## config.mk

```make
export PLATFORM = ihp-sg13g2
export DESIGN_NAME = module_arbitro_temporizador
export DESIGN_NICKNAME = d
export VERILOG_FILES = /design/src/rtl/pkg_luces.sv /design/src/rtl/module_prioridad_rr.sv /design/src/rtl/module_arbitro_temporizador.sv
export SDC_FILE = /design/constraint.sdc
export NUM_CORES = 1
export LEC_CHECK = 0
export ABC_AREA = 1
export BUFFER_PORTS_ARGS = -buffer_cell sg13g2_buf_2
export CAP_MARGIN = 20
export CELL_PAD_IN_SITES_DETAIL_PLACEMENT = 1
export CELL_PAD_IN_SITES_GLOBAL_PLACEMENT = 2
export CORE_MARGIN = 24
export CORE_UTILIZATION = 28
export DETAILED_ROUTE_END_ITERATION = 16
export GPL_TIMING_DRIVEN = 0
export PLACE_DENSITY = 0.67
export SLEW_MARGIN = 20
export SYNTH_ARGS = -nofsm -noshare
export SYNTH_HDL_FRONTEND = slang
export SYNTH_SLANG_ARGS = --single-unit
```

## constraint.sdc

```tcl
create_clock -name clk_i -period 0.8 [get_ports clk_i]
set_input_delay 0.04 -clock clk_i [delete_from_list [all_inputs] [get_ports clk_i]]
set_output_delay 0.04 -clock clk_i [all_outputs]
set_load 0.05 [all_outputs]
```

## src/rtl/pkg_luces.sv

```systemverilog
// Shared types and helpers for the room-lighting controllers: FSM state encoding,
// default requester count and small index helpers used by the timer arbiter.
package pkg_luces;

  localparam int N_REQ_DEF = 3;
  localparam int N_REQ_MAX = 8;

  typedef enum logic [1:0] {
    IDLE    = 2'd0,
    GRANT   = 2'd1,
    RELEASE = 2'd2
  } t_estado;

  // One-hot (up to 8 bits) to binary index; returns 0 for an all-zero vector.
  function automatic logic [2:0] f_onehot_idx(input logic [7:0] oh);
    logic [2:0] idx;
    idx = 3'd0;
    for (int i = 0; i < N_REQ_MAX; i++) begin
      if (oh[i]) idx = 3'(i);
    end
    return idx;
  endfunction

  // Wraps explicitly at n-1 so a non-power-of-two count never yields an illegal index.
  function automatic logic [2:0] f_ptr_inc(input logic [2:0] p, input int n);
    if (int'(p) >= n - 1) return 3'd0;
    return p + 3'd1;
  endfunction

endpackage

```

## src/rtl/module_prioridad_rr.sv

```systemverilog
// Combinational rotating-priority selector: first set request at or after i_ptr,
// wrapping from N-1 back to 0.
module module_prioridad_rr #(
  parameter int N  = 3,
  parameter int PW = 2
) (
  input  logic [N-1:0]  i_req,
  input  logic [PW-1:0] i_ptr,
  output logic [N-1:0]  o_winner,
  output logic          o_valid
);

  localparam logic [PW:0] N_W = (PW + 1)'(N);

  logic [PW:0] w_idx;

  // One extra bit on the sum keeps ptr+k from overflowing before the wrap.
  always_comb begin
    o_winner = '0;
    o_valid  = 1'b0;
    w_idx    = '0;
    for (int k = 0; k < N; k++) begin
      w_idx = {1'b0, i_ptr} + (PW + 1)'(k);
      if (w_idx >= N_W) w_idx = w_idx - N_W;
      if (!o_valid && i_req[w_idx[PW-1:0]]) begin
        o_valid                  = 1'b1;
        o_winner[w_idx[PW-1:0]] = 1'b1;
      end
    end
  end

endmodule

```

## src/rtl/module_arbitro_temporizador.sv

```systemverilog
// Arbiter granting one shared timer to N_REQ room light FSMs with rotating priority;
// relays the timer expiry back to the granted room as a one-cycle fin pulse.
//
// state   | meaning
// IDLE    | no grant; arbitrate any pending request on the next edge
// GRANT   | timer owned by r_win; wait for expiry or request withdrawal
// RELEASE | one cycle with timer disabled so it clears; advance ptr past r_win
module module_arbitro_temporizador
  import pkg_luces::*;
#(
  parameter int N_REQ = N_REQ_DEF
) (
  input  logic             clk_i,
  input  logic             rst_i,
  input  logic [N_REQ-1:0] req_i,
  output logic [N_REQ-1:0] gnt_o,
  output logic [N_REQ-1:0] fin_o,
  output logic             tmr_en_o,
  input  logic             tmr_fin_i,
  output logic             busy_o
);

  localparam int PTR_W = $clog2(N_REQ);

  t_estado              r_state;
  t_estado              w_state_next;
  logic [PTR_W-1:0]     r_ptr;
  logic [PTR_W-1:0]     r_win;
  logic [N_REQ-1:0]     r_gnt;
  logic [N_REQ-1:0]     r_fin;
  logic                 r_tmr_en;

  logic [PTR_W-1:0]     w_ptr_next;
  logic [PTR_W-1:0]     w_win_next;
  logic [N_REQ-1:0]     w_gnt_next;
  logic [N_REQ-1:0]     w_fin_next;
  logic                 w_tmr_en_next;

  logic [N_REQ-1:0]     w_winner;
  logic                 w_valid;
  logic                 w_req_w;
  logic [2:0]           w_winner_idx;
  logic [2:0]           w_ptr_inc;

  module_prioridad_rr #(
    .N  (N_REQ),
    .PW (PTR_W)
  ) u_prioridad_rr (
    .i_req    (req_i),
    .i_ptr    (r_ptr),
    .o_winner (w_winner),
    .o_valid  (w_valid)
  );

  assign w_winner_idx = f_onehot_idx(8'(w_winner));
  assign w_ptr_inc    = f_ptr_inc(3'(r_win), N_REQ);
  assign w_req_w      = req_i[r_win];

  always_ff @(posedge clk_i or negedge rst_i) begin
    if (!rst_i) r_state <= IDLE;
    else        r_state <= w_state_next;
  end

  always_comb begin
    w_state_next = r_state;
    case (r_state)
      IDLE:    if (w_valid) w_state_next = GRANT;
      GRANT:   if (tmr_fin_i || !w_req_w) w_state_next = RELEASE;
      RELEASE: w_state_next = IDLE;
      default: w_state_next = IDLE;
    endcase
  end

  // Next values for the registered outputs; fin takes priority over a withdrawn request.
  always_comb begin
    w_gnt_next    = r_gnt;
    w_tmr_en_next = r_tmr_en;
    w_fin_next    = '0;
    w_ptr_next    = r_ptr;
    w_win_next    = r_win;
    case (r_state)
      IDLE: begin
        w_gnt_next    = w_valid ? w_winner : '0;
        w_tmr_en_next = w_valid;
        if (w_valid) w_win_next = w_winner_idx[PTR_W-1:0];
      end
      GRANT: begin
        if (tmr_fin_i) begin
          w_fin_next    = r_gnt;
          w_gnt_next    = '0;
          w_tmr_en_next = 1'b0;
        end else if (!w_req_w) begin
          w_gnt_next    = '0;
          w_tmr_en_next = 1'b0;
        end
      end
      RELEASE: begin
        w_gnt_next    = '0;
        w_tmr_en_next = 1'b0;
        w_ptr_next    = w_ptr_inc[PTR_W-1:0];
      end
      default: begin
        w_gnt_next    = '0;
        w_tmr_en_next = 1'b0;
      end
    endcase
  end

  always_ff @(posedge clk_i or negedge rst_i) begin
    if (!rst_i) begin
      r_gnt    <= '0;
      r_fin    <= '0;
      r_tmr_en <= 1'b0;
      r_ptr    <= '0;
      r_win    <= '0;
    end else begin
      r_gnt    <= w_gnt_next;
      r_fin    <= w_fin_next;
      r_tmr_en <= w_tmr_en_next;
      r_ptr    <= w_ptr_next;
      r_win    <= w_win_next;
    end
  end

  assign gnt_o    = r_gnt;
  assign fin_o    = r_fin;
  assign tmr_en_o = r_tmr_en;
  assign busy_o   = (r_state != IDLE);

endmodule

```

==> impl_metrics.sql, run 1 <==
INSERT INTO impl_metrics (metric_group, metric, value, unit) VALUES
('die', 'die-width', '116.4', 'um'),
('synth', 'yosysTopAreaCellShare', '48.55', '%'),
('clock_tree', 'cts-htree-levels', '1', ''),
('timing', 'timing.final.crit_period', '0.9860', 'ns'),
('timing', 'tightest_slew', '0.2250', 'ns'),
('route', 'routed_wire_length_per_instance', '21.43', 'um'),
('timing', 'finalHoldViolCount', '0', ''),
('synth', 'postSynthAreaPerCell', '13.66', 'sq um'),
('timing', 'report.final.setup_viol', '5', ''),
('synth', 'synth_area', '1312', 'sq um'),
('die', 'core_region_area', '4380', 'sq um'),
('synth', 'synth.most_common_cell', 'sg13g2_nand2_1', ''),
('synth', 'number_of_nets_in_the_synthesized_netlist', '102', ''),
('synth', 'yosysSeqAreaShare', '48.55', '%'),
('clock_tree', 'clk_path_buf_depth', '2', ''),
('clock_tree', 'insertion_delay', '0.18', 'ns'),
('route', 'ant_nets', '0', ''),
('synth', 'synth.yosys.warnings', '1', ''),
('route', 'vias', '643', ''),
('power_and_ir_drop', 'power_per_cell_area', '1781', 'nW/um^2'),
('global_route', 'grt_first_pass_wirelength', '4.183', 'mm'),
('status', 'status', 'finished, violations left', ''),
('status', 'failed_checks', 'setup timing', ''),
('worst_setup_path', 'r2r_slack', '-0.19', 'ns'),
('clock_tree', 'cts_sinks', '13', ''),
('power_and_ir_drop', 'max-vdd-ir-drop', '10650', 'uV'),
('route', 'vias_per_cell', '5.270', ''),
('synth', 'synth_common_cells', 'sg13g2_nand2_1, sg13g2_dfrbpq_1, sg13g2_inv_1', ''),
('layout', 'area.growth.synth_to_final', '17.15', '%'),
('layout', 'antennaDiodeCount', '0', ''),
('synth', 'synth_top_flop_cell', 'sg13g2_dfrbpq_1', ''),
('timing', 'post-route-period-util', '123.3', '%'),
('timing', 'finalWorstSetupSlack', '-0.1860', 'ns'),
('clock_tree', 'path_clk_slew', '0.08', 'ns'),
('route', 'drt_iter0_markers', '42', ''),
('placement', 'detailed_place_hpwl', '2.098', 'mm'),
('job', 'drv.max_cap_violation_count', '0', ''),
('global_route', 'grt_pass1_vias', '717', ''),
('placement', 'io_buffers', '13', ''),
('power_and_ir_drop', 'overall_power', '2.737', 'mW'),
('worst_setup_path', 'cp_data_required_time', '0.87', 'ns'),
('worst_setup_path', 'rr_worst_depth', '10', ''),
('die', 'number_of_tap_cells_added_at_floorplan', '0', ''),
('worst_setup_path', 'cp.arrival', '1.05', 'ns'),
('die', 'fp.dieArea', '13560', 'sq um'),
('worst_setup_path', 'worst_r2r_startpoint', 'r_ptr[1]$_DFFE_PN0P_', ''),
('synth', 'synth_cell_type_count', '15', ''),
('die', 'initial_utilization', '29.95', '%'),
('worst_setup_path', 'worstSetupStartpointType', 'register', ''),
('die', 'rows', '17', ''),
('global_route', 'grt_max_degree', '9', ''),
('hold_path', 'worst_hold_path_type', 'primary input to register', ''),
('clock_tree', 'ctsRootBufferMaster', 'sg13g2_buf_2', ''),
('die', 'io_pins', '14', ''),
('timing', 'timing.max_slew.rel_slack', '91.03', '%'),
('worst_setup_path', 'critical_path_class', 'register to register', ''),
('power_and_ir_drop', 'power.leakage', '170.4', 'nW'),
('global_route', 'grt_overflow_total', '0', ''),
('worst_setup_path', 'cp_max_fo', '5', ''),
('placement', 'globalplace.congestion', '0.4906', ''),
('layout', 'num-nets-final', '129', ''),
('timing', 'worst_hold_slack', '0.06812', 'ns'),
('timing', 'number_of_max_fanout_violations_in_the_final_report', '0', ''),
('synth', 'synth_top_cells_by_area', 'sg13g2_dfrbpq_1, sg13g2_nand2_1, sg13g2_nand3_1', ''),
('global_route', 'grt.total_usage', '2.791', '%'),
('route', 'drtPass1Iterations', '3', ''),
('worst_setup_path', 'cp-endpoint', 'gnt_o[2]$_DFFE_PN0P_', ''),
('timing', 'fin_skew', '0.007268', 'ns'),
('worst_setup_path', 'rr_endpoint', 'gnt_o[2]$_DFFE_PN0P_', ''),
('synth', 'synth_cells', '96', ''),
('route', 'postRouteWirelength', '2.614', 'mm');
flip-flops by register name (all words and copies together), names as in the netlist:
signal,flops
tmr_en_o,1
r_win,2
r_ptr,2
gnt_o,3
fin_o,3
r_state,2
cells by family (layout without fill, tap and decap cells):
family	count (synthesis)	in the layout	synth area share (%)
AOI/OAI and AO/OA	6	6	4.149
xor gates and xnor gates	2	2	2.213
buffers and inverters	14	40	5.947
DFF	13	13	48.55
and+or+nand+nor	61	61	39.14
metrics by stage:
stage	util [%]	cells	cell area [sq um]	setup WS, ns
4_1_cts	34.84	121	1526	-0.1965
6_report	35.09	122	1537	-0.1860
3_5_place_dp	33.10	111	1450	-0.1857
2_1_floorplan	-	96	1317	-0.05422
3_3_place_gp	32.77	109	1435	-0.1843
5_1_grt	35.09	122	1537	-0.3170
how the worst min path moves through the flow:
| stage | from | endpoint | depth (start not counted) | slack [ns] |
|---|---|---|---|---|
| 2_1_floorplan | rst_i | fin_o[0]$_DFF_PN0_ | 0 | 0.14 |
| 3_3_place_gp | tmr_fin_i | fin_o[1]$_DFF_PN0_ | 3 | 0.25 |
| 3_5_place_dp | tmr_fin_i | fin_o[2]$_DFF_PN0_ | 3 | 0.26 |
| 4_1_cts | tmr_fin_i | fin_o[2]$_DFF_PN0_ | 3 | 0.07 |
| 5_1_grt | tmr_fin_i | fin_o[0]$_DFF_PN0_ | 3 | 0.08 |
| 6_report | tmr_fin_i | fin_o[2]$_DFF_PN0_ | 3 | 0.07 |
placed cells by master, fill, tap and decap left out:
master and count:
sg13g2_nor3_1 2, sg13g2_nor2b_1 8, sg13g2_nor2_2 3, sg13g2_buf_1 9, sg13g2_nand3b_1 1, sg13g2_xor2_1 1
sg13g2_inv_2 2, sg13g2_nand2_2 6, sg13g2_buf_2 16, sg13g2_dfrbpq_1 11, sg13g2_nand2_1 25, sg13g2_o21ai_1 4
sg13g2_xnor2_1 1, sg13g2_a21oi_1 2, sg13g2_nand3_1 10, sg13g2_nor2_1 6, sg13g2_dfrbpq_2 2, sg13g2_inv_1 13
critical path, cell delays in order, from the launching register on:
cell and delay, ns:
sg13g2_dfrbpq_2 0.24, sg13g2_inv_2 0.05, sg13g2_nand2_2 0.04, sg13g2_nor2_1 0.05, sg13g2_nor2_1 0.08, sg13g2_nand2_2 0.08, sg13g2_nor2_2 0.09, sg13g2_nand3_1 0.09
sg13g2_nand2_1 0.06, sg13g2_nand2_2 0.05, sg13g2_nand2_1 0.03
power by group:
group | internal [mW] | total (mW) | switching (mW)
Combinational | 0.447 | 1.19 | 0.741
Sequential | 1.19 | 1.33 | 0.136
Clock | 0.0794 | 0.218 | 0.139
Total | 1.72 | 2.74 | 1.02
cell type report:
type                    instances  area (sq um)
inverters                      14         79.83
multi-input cells              69         600.6
clock inverters                 1         5.443
clock buffers                   3         27.22
flip-flops and latches         13         640.5
repair buffers                 22         183.3
fillers                       340          2843
layer usage:
| metal | up-vias | track usage (%) | wire, um |
|---|---|---|---|
| Metal5 | - | 0 | 0 |
| Metal4 | 0 | 0 | 21 |
| Metal3 | 6 | 4.015 | 1073 |
| Metal2 | 279 | 7.585 | 1519 |
| Metal1 | 358 | - | - |
repair_timing:
action                     CTS  global route
hold buffers                 0             0
pin swaps                    9             3
setup endpoints to repair    6             8
setup buffers                6             1
gates resized for setup      0             1
No activity file was read; power rests on OpenSTA's default activity.
==> run 2, diff against run 1 <==
--- a/config.mk
+++ b/config.mk
@@ -6,7 +6,7 @@
 export NUM_CORES = 1
 export LEC_CHECK = 0
 export ABC_AREA = 1
-export BUFFER_PORTS_ARGS = -buffer_cell sg13g2_buf_2
+export BUFFER_PORTS_ARGS = -buffer_cell sg13g2_buf_4
 export CAP_MARGIN = 20
 export CELL_PAD_IN_SITES_DETAIL_PLACEMENT = 1
 export CELL_PAD_IN_SITES_GLOBAL_PLACEMENT = 2
==> run 2 against run 1 <==
Net effect:
- the flow still finishes with violations (setup timing)
- register-to-register slack about the same
- die area unchanged
- setup slack better by 0.013 ns
- cell count up 0.82%
- critical path type unchanged
- critical endpoint is now r_win[0]$_DFFE_PN0P_
==> impl_metrics.sql, run 2 (synthesized netlist as in run 1, its figures left out) <==
INSERT INTO impl_metrics (metric_group, metric, value, unit) VALUES
('status', 'status', 'finished, violations left', ''),
('status', 'failed_checks', 'setup timing', ''),
('die', 'die-width', '116.4', 'um'),
('clock_tree', 'path_clk_slew', '0.07', 'ns'),
('timing', 'fin_skew', '0.007192', 'ns'),
('worst_setup_path', 'worst_r2r_startpoint', 'r_ptr[0]$_DFFE_PN0P_', ''),
('layout', 'mostFrequentLayoutCells', 'sg13g2_nand2_1, sg13g2_buf_4, sg13g2_inv_1', ''),
('hold_path', 'worst_hold_path_type', 'primary input to register', ''),
('global_route', 'grt_overflow_total', '0', ''),
('worst_setup_path', 'critical_path_class', 'register to register', ''),
('layout', 'postLayoutCoreUtil', '37.61', '%'),
('timing', 'post-route-period-util', '121.7', '%'),
('layout', 'mostFrequentLayoutCell', 'sg13g2_nand2_1', ''),
('worst_setup_path', 'cp_num_buf_inv', '2', ''),
('placement', 'detailed_place_hpwl', '2.141', 'mm'),
('worst_setup_path', 'endpoint_kind', 'register', ''),
('timing', 'rsz0062_at_grt', 'true', ''),
('timing', 'max_slew_vio_count', '0', ''),
('timing', 'tightest_slew', '0.2168', 'ns'),
('clock_tree', 'ctsRootBufferMaster', 'sg13g2_buf_2', ''),
('route', 'routed-wl-metal4', '4', 'um'),
('global_route', 'grt_max_degree', '9', ''),
('timing', 'worst_hold_slack', '0.06115', 'ns'),
('worst_setup_path', 'crit_path_max_incr_delay', '0.24', 'ns'),
('worst_setup_path', 'timing.critical_path.max_delay_family', 'simple AND/OR/NAND/NOR gates', ''),
('route', 'routed_wire_length_per_instance', '21.46', 'um'),
('power_and_ir_drop', 'power_per_cell_area', '1747', 'nW/um^2'),
('global_route', 'grt_pass1_vias', '709', ''),
('job', 'drv.max_cap_violation_count', '0', ''),
('die', 'number_of_tap_cells_added_at_floorplan', '0', ''),
('route', 'drt_iter0_markers', '48', ''),
('clock_tree', 'tritoncts', 'done', ''),
('die', 'rows', '17', ''),
('route', 'ant_nets', '0', ''),
('layout', 'drive_above_1_share', '32.52', '%'),
('die', 'io_pins', '14', ''),
('die', 'core_region_area', '4380', 'sq um'),
('clock_tree', 'postCtsHoldBufs', '0', ''),
('worst_setup_path', 'worstSetupStartpointType', 'register', ''),
('worst_setup_path', 'cp_slowest_cell', 'sg13g2_dfrbpq_2', ''),
('worst_setup_path', 'critical_path.startpoint', 'r_ptr[0]$_DFFE_PN0P_', ''),
('die', 'fp.dieArea', '13560', 'sq um'),
('layout', 'area.growth.synth_to_final', '25.59', '%'),
('timing', 'number_of_max_fanout_violations_in_the_final_report', '0', ''),
('worst_setup_path', 'cp_data_required_time', '0.87', 'ns'),
('route', 'vias_per_cell', '5.146', ''),
('timing', 'timing.final.crit_period', '0.9734', 'ns'),
('global_route', 'grt_first_pass_wirelength', '4.255', 'mm'),
('placement', 'detailedPlace.worstSlack', '-0.1979', 'ns'),
('route', 'postRouteWirelength', '2.639', 'mm'),
('layout', 'final_instance_count_excl_fillers', '123', ''),
('die', 'initial_utilization', '29.95', '%'),
('global_route', 'antenna_found_initial', '0', ''),
('global_route', 'grt.total_usage', '2.865', '%'),
('route', 'drtPass1Iterations', '3', ''),
('timing', 'finalHoldViolCount', '0', ''),
('power_and_ir_drop', 'max-vdd-ir-drop', '11460', 'uV'),
('clock_tree', 'insertion_delay', '0.18', 'ns'),
('die', 'die_height', '116.4', 'um'),
('timing', 'final.setup.tns', '-0.8476', 'ns'),
('hold_path', 'timing.hold.worst.start', 'tmr_fin_i', ''),
('placement', 'placed_cells', '111', ''),
('clock_tree', 'clk_path_buf_depth', '2', ''),
('layout', 'antennaDiodeCount', '0', ''),
('route', 'vias', '633', ''),
('clock_tree', 'cts-htree-levels', '1', ''),
('clock_tree', 'cts_sinks', '13', ''),
('timing', 'report.final.setup_viol', '5', ''),
('timing', 'timing.max_slew.rel_slack', '91.35', '%'),
('power_and_ir_drop', 'power.leakage', '165.7', 'nW'),
('route', 'drc', '0', ''),
('route', 'metal3WireLength', '1.077', 'mm'),
('route', 'metal2Wirelength', '1.557', 'mm'),
('clock_tree', 'cts-buffers-inserted', '3', ''),
('timing', 'max_freq', '1.027', 'GHz'),
('placement', 'globalplace.congestion', '0.4897', ''),
('worst_setup_path', 'worstPathCellList', 'xnor2_1 -> buf_1 -> buf_1 -> nor2b_1 -> nor2b_1 -> nand2_2 -> nand2_2 -> nand2_1', ''),
('worst_setup_path', 'cp.arrival', '1.04', 'ns'),
('layout', 'num-nets-final', '130', ''),
('placement', 'io_buffers', '13', ''),
('worst_setup_path', 'cp_max_fo', '5', ''),
('timing', 'finalWorstSetupSlack', '-0.1734', 'ns');
-- run 2: through the flow --
stage	area (sq um)	total power, mW
2_1_floorplan	1317	2.180
3_3_place_gp	1506	2.517
3_5_place_dp	1520	2.537
4_1_cts	1604	2.821
5_1_grt	1647	3.096
6_report	1647	2.878
-- run 2: worst paths after layout --
path | to | depth (start not counted) | slack (ns)
worst min-delay path | fin_o[2]$_DFF_PN0_ | 3 | 0.06
min in group asynchronous | r_win[0]$_DFFE_PN0P_ | 2 | 0.20
worst max-delay path | r_win[0]$_DFFE_PN0P_ | 8 | -0.17
worst min register to register | fin_o[0]$_DFF_PN0_ | 1 | 0.30
worst max register to register | r_win[0]$_DFFE_PN0P_ | 8 | -0.17
max in group asynchronous | fin_o[0]$_DFF_PN0_ | 2 | 0.49
-- run 2: power breakdown --
group	total, mW	switching, mW	internal, mW
combinational	1.33	0.788	0.540
clock	0.207	0.128	0.0790
sequential	1.34	0.134	1.21
total	2.88	1.05	1.83
-- run 2: timing repair --
action | in CTS | in global routing
setup buffers | 6 | 2
pin swaps | 5 | 4
setup endpoints to repair | 5 | 10
cloned | 0 | 0
gates resized for setup | 2 | 10
-- run 2: cell type report --
class                           instances  area (sq um)
Inverter                               14         81.65
Clock buffer                            3         27.22
Fill cell                             334          2732
Timing Repair Buffer                   23         261.3
Clock inverter                          1         5.443
Multi-Input combinational cell         69         626.0
Sequential cell                        13         645.9
-- run 2: worst min-delay path: stages --
cell	delay, ns
sg13g2_buf_4	0.06
sg13g2_nand3_1	0.07
sg13g2_nor2b_1	0.04
-- run 2: routing by layer --
metal	GRT usage (%)	vias to the layer above	share of wire [%]
Metal1	-	362	-
Metal2	7.721	269	59
Metal3	4.170	2	41
Metal4	0	0	0.15
Metal5	0	-	0
==> run 3, diff against run 2 <==
--- a/config.mk
+++ b/config.mk
@@ -14,7 +14,7 @@
 export CORE_UTILIZATION = 28
 export DETAILED_ROUTE_END_ITERATION = 16
 export GPL_TIMING_DRIVEN = 0
-export PLACE_DENSITY = 0.67
+export PLACE_DENSITY = 0.64
 export SLEW_MARGIN = 20
 export SYNTH_ARGS = -nofsm -noshare
 export SYNTH_HDL_FRONTEND = slang
==> constraint.sdc (replaced) <==
create_clock -name clk_i -period 0.9 [get_ports clk_i]
set_input_delay 0.045 -clock clk_i [delete_from_list [all_inputs] [get_ports clk_i]]
set_output_delay 0.045 -clock clk_i [all_outputs]
set_load 0.05 [all_outputs]
==> run 3 against run 2 <==
Net effect:
- the flow still finishes with violations (setup timing)
- clock skew is 0.0061 ns lower
- global-route usage is 0.15 points higher
- critical path depth is 2 higher
- setup slack better by 0.088 ns
- non-clock buffer count is 2 higher
- largest cell class unchanged
==> impl_metrics.sql, run 3 (synthesized netlist as in run 1, its figures left out) <==
INSERT INTO impl_metrics (metric_group, metric, value, unit) VALUES
('status', 'status', 'finished, violations left', ''),
('status', 'failed_checks', 'setup timing', ''),
('worst_setup_path', 'worstSetupStartpointType', 'register', ''),
('global_route', 'grt-busiest-layer', 'Metal2', ''),
('die', 'io_pins', '14', ''),
('worst_setup_path', 'critical_path_class', 'register to register', ''),
('die', 'number_of_tap_cells_added_at_floorplan', '0', ''),
('layout', 'finish.instance_area', '1649', 'sq um'),
('clock_tree', 'path_clk_slew', '0.07', 'ns'),
('timing', 'number_of_max_fanout_violations_in_the_final_report', '0', ''),
('hold_path', 'worst_hold_path_type', 'primary input to register', ''),
('worst_setup_path', 'rr_endpoint', 'gnt_o[1]$_DFFE_PN0P_', ''),
('clock_tree', 'insertion_delay', '0.17', 'ns'),
('timing', 'timing.final.crit_period', '0.9850', 'ns'),
('clock_tree', 'ctsRootBufferMaster', 'sg13g2_buf_2', ''),
('route', 'postRouteWirelength', '2.777', 'mm'),
('layout', 'mostFrequentLayoutCells', 'sg13g2_nand2_1, sg13g2_inv_1, sg13g2_buf_4', ''),
('die', 'rows', '17', ''),
('layout', 'area.growth.synth_to_final', '25.73', '%'),
('die', 'fp.dieArea', '13560', 'sq um'),
('timing', 'finalHoldViolCount', '0', ''),
('route', 'routed-wl-metal4', '10', 'um'),
('route', 'metal2Wirelength', '1.587', 'mm'),
('global_route', 'grt.total_usage', '3.012', '%'),
('route', 'ant_nets', '0', ''),
('timing', 'worst_hold_slack', '0.07904', 'ns'),
('clock_tree', 'postCtsHoldBufs', '0', ''),
('job', 'drv.max_cap_violation_count', '0', ''),
('timing', 'max_freq', '1.015', 'GHz'),
('hold_path', 'timing.hold.worst.start', 'tmr_fin_i', ''),
('timing', 'fin_skew', '0.001099', 'ns'),
('global_route', 'grt_first_pass_wirelength', '4.600', 'mm'),
('layout', 'postLayoutCoreUtil', '37.66', '%'),
('timing', 'report.final.setup_viol', '5', ''),
('global_route', 'global_route.usage.metal2', '7.551', '%'),
('route', 'routed_wire_length_per_instance', '22.22', 'um'),
('global_route', 'gr-usage-metal3', '4.817', '%'),
('die', 'die-width', '116.4', 'um'),
('timing', 'post-route-period-util', '109.4', '%'),
('power_and_ir_drop', 'power.leakage', '164.4', 'nW'),
('power_and_ir_drop', 'power_per_cell_area', '1571', 'nW/um^2'),
('global_route', 'grt_overflow_total', '0', ''),
('layout', 'mostFrequentLayoutCell', 'sg13g2_nand2_1', ''),
('timing', 'timing.max_slew.rel_slack', '90.22', '%'),
('placement', 'detailed_place_hpwl', '2.158', 'mm'),
('hold_path', 'hold_path_depth', '3', ''),
('route', 'drt_iter0_markers', '40', ''),
('global_route', 'grt_pass1_vias', '744', ''),
('global_route', 'antenna_found_initial', '0', ''),
('clock_tree', 'cts-buffers-inserted', '3', ''),
('worst_setup_path', 'worst_r2r_startpoint', 'r_ptr[0]$_DFFE_PN0P_', ''),
('route', 'vias_per_cell', '5.288', ''),
('timing', 'max_slew_vio_count', '0', ''),
('worst_setup_path', 'endpoint_kind', 'register', ''),
('hold_path', 'hold_crit_endpoint', 'fin_o[2]$_DFF_PN0_', ''),
('clock_tree', 'tritoncts', 'done', ''),
('route', 'metal3WireLength', '1.179', 'mm'),
('layout', 'drive_above_1_share', '28.00', '%'),
('power_and_ir_drop', 'max-vdd-ir-drop', '5364', 'uV'),
('die', 'initial_utilization', '29.95', '%'),
('worst_setup_path', 'cp_data_required_time', '0.96', 'ns'),
('worst_setup_path', 'cp_max_fo', '5', ''),
('placement', 'io_buffers', '13', ''),
('die', 'die_height', '116.4', 'um'),
('power_and_ir_drop', 'overall_power', '2.590', 'mW'),
('global_route', 'use_metal4', '0', '%'),
('placement', 'post_dp_cell_area', '1515', 'sq um'),
('route', 'drc', '0', ''),
('worst_setup_path', 'rr_worst_depth', '10', ''),
('global_route', 'grt_max_degree', '9', ''),
('timing', 'tightest_slew', '0.2451', 'ns'),
('placement', 'globalplace.congestion', '0.4684', ''),
('timing', 'finalWorstSetupSlack', '-0.08501', 'ns'),
('route', 'drtPass1Iterations', '4', ''),
('timing', 'rsz0062_at_grt', 'true', ''),
('route', 'vias', '661', ''),
('clock_tree', 'clk_path_buf_depth', '2', ''),
('layout', 'num-nets-final', '132', ''),
('die', 'core_region_area', '4380', 'sq um'),
('worst_setup_path', 'r2r_slack', '-0.09', 'ns'),
('clock_tree', 'cts_sinks', '13', ''),
('clock_tree', 'cts-htree-levels', '1', ''),
('worst_setup_path', 'cp.arrival', '1.05', 'ns'),
('layout', 'antennaDiodeCount', '0', '');
-- run 3: how the worst max path moves through the flow --
stage | startpoint | slack, ns | endpoint | cells past startpoint
2_1_floorplan | r_ptr[1]$_DFFE_PN0P_ | 0.02 | gnt_o[1]$_DFFE_PN0P_ | 9
3_3_place_gp | r_ptr[1]$_DFFE_PN0P_ | -0.16 | gnt_o[0]$_DFFE_PN0P_ | 9
3_5_place_dp | r_ptr[1]$_DFFE_PN0P_ | -0.16 | gnt_o[1]$_DFFE_PN0P_ | 8
4_1_cts | r_ptr[1]$_DFFE_PN0P_ | -0.1 | gnt_o[1]$_DFFE_PN0P_ | 8
5_1_grt | r_ptr[1]$_DFFE_PN0P_ | -0.18 | gnt_o[1]$_DFFE_PN0P_ | 10
6_report | r_ptr[0]$_DFFE_PN0P_ | -0.09 | gnt_o[1]$_DFFE_PN0P_ | 10
-- run 3: final cells by class --
type	instances	area, sq um
multi-input combinational	69	618.7
timing repair buffer	25	277.6
clock inverter	1	5.443
fill	339	2731
inverter	14	78.02
clock buffer	3	27.22
sequential	13	642.3
-- run 3: through the flow --
stage          worst slack (ns)  cells  TNS, ns
6_report               -0.08501    125  -0.3612
5_1_grt                 -0.1821    125  -0.8484
4_1_cts                -0.09539    124  -0.4318
3_5_place_dp            -0.1592    111  -0.7484
3_3_place_gp            -0.1612    109  -0.7700
2_1_floorplan           0.01583     96        0
-- run 3: per-layer routing --
layer	part of all wire (%)	vias up
Metal1	-	370
Metal2	57	289
Metal3	42	2
Metal4	0.36	0
Metal5	0	-
-- run 3: what timing repair did --
| item | 4_1_cts | 5_1_grt |
|---|---|---|
| setup buffers | 9 | 1 |
| pin swaps | 8 | 4 |
| resized for setup | 4 | 5 |
| setup endpoints to repair | 5 | 6 |
| endpoints found under the hold margin | 0 | 0 |
-- run 3: worst max-delay path, stage by stage, from the launching register on --
cell	delay, ns
sg13g2_dfrbpq_2	0.22
sg13g2_buf_1	0.08
sg13g2_nand2_2	0.04
sg13g2_nor2_1	0.05
sg13g2_nor2_1	0.08
sg13g2_nand2_2	0.08
sg13g2_nor2_2	0.08
sg13g2_nand3_1	0.11
sg13g2_nand2_2	0.05
sg13g2_nand2_2	0.05
sg13g2_nand2_1	0.03
-- run 3: power by group --
part           switching, mW  internal [mW]  total [mW]
clock network          0.118         0.0705       0.189
logic                  0.719          0.503        1.22
registers              0.114           1.07        1.18
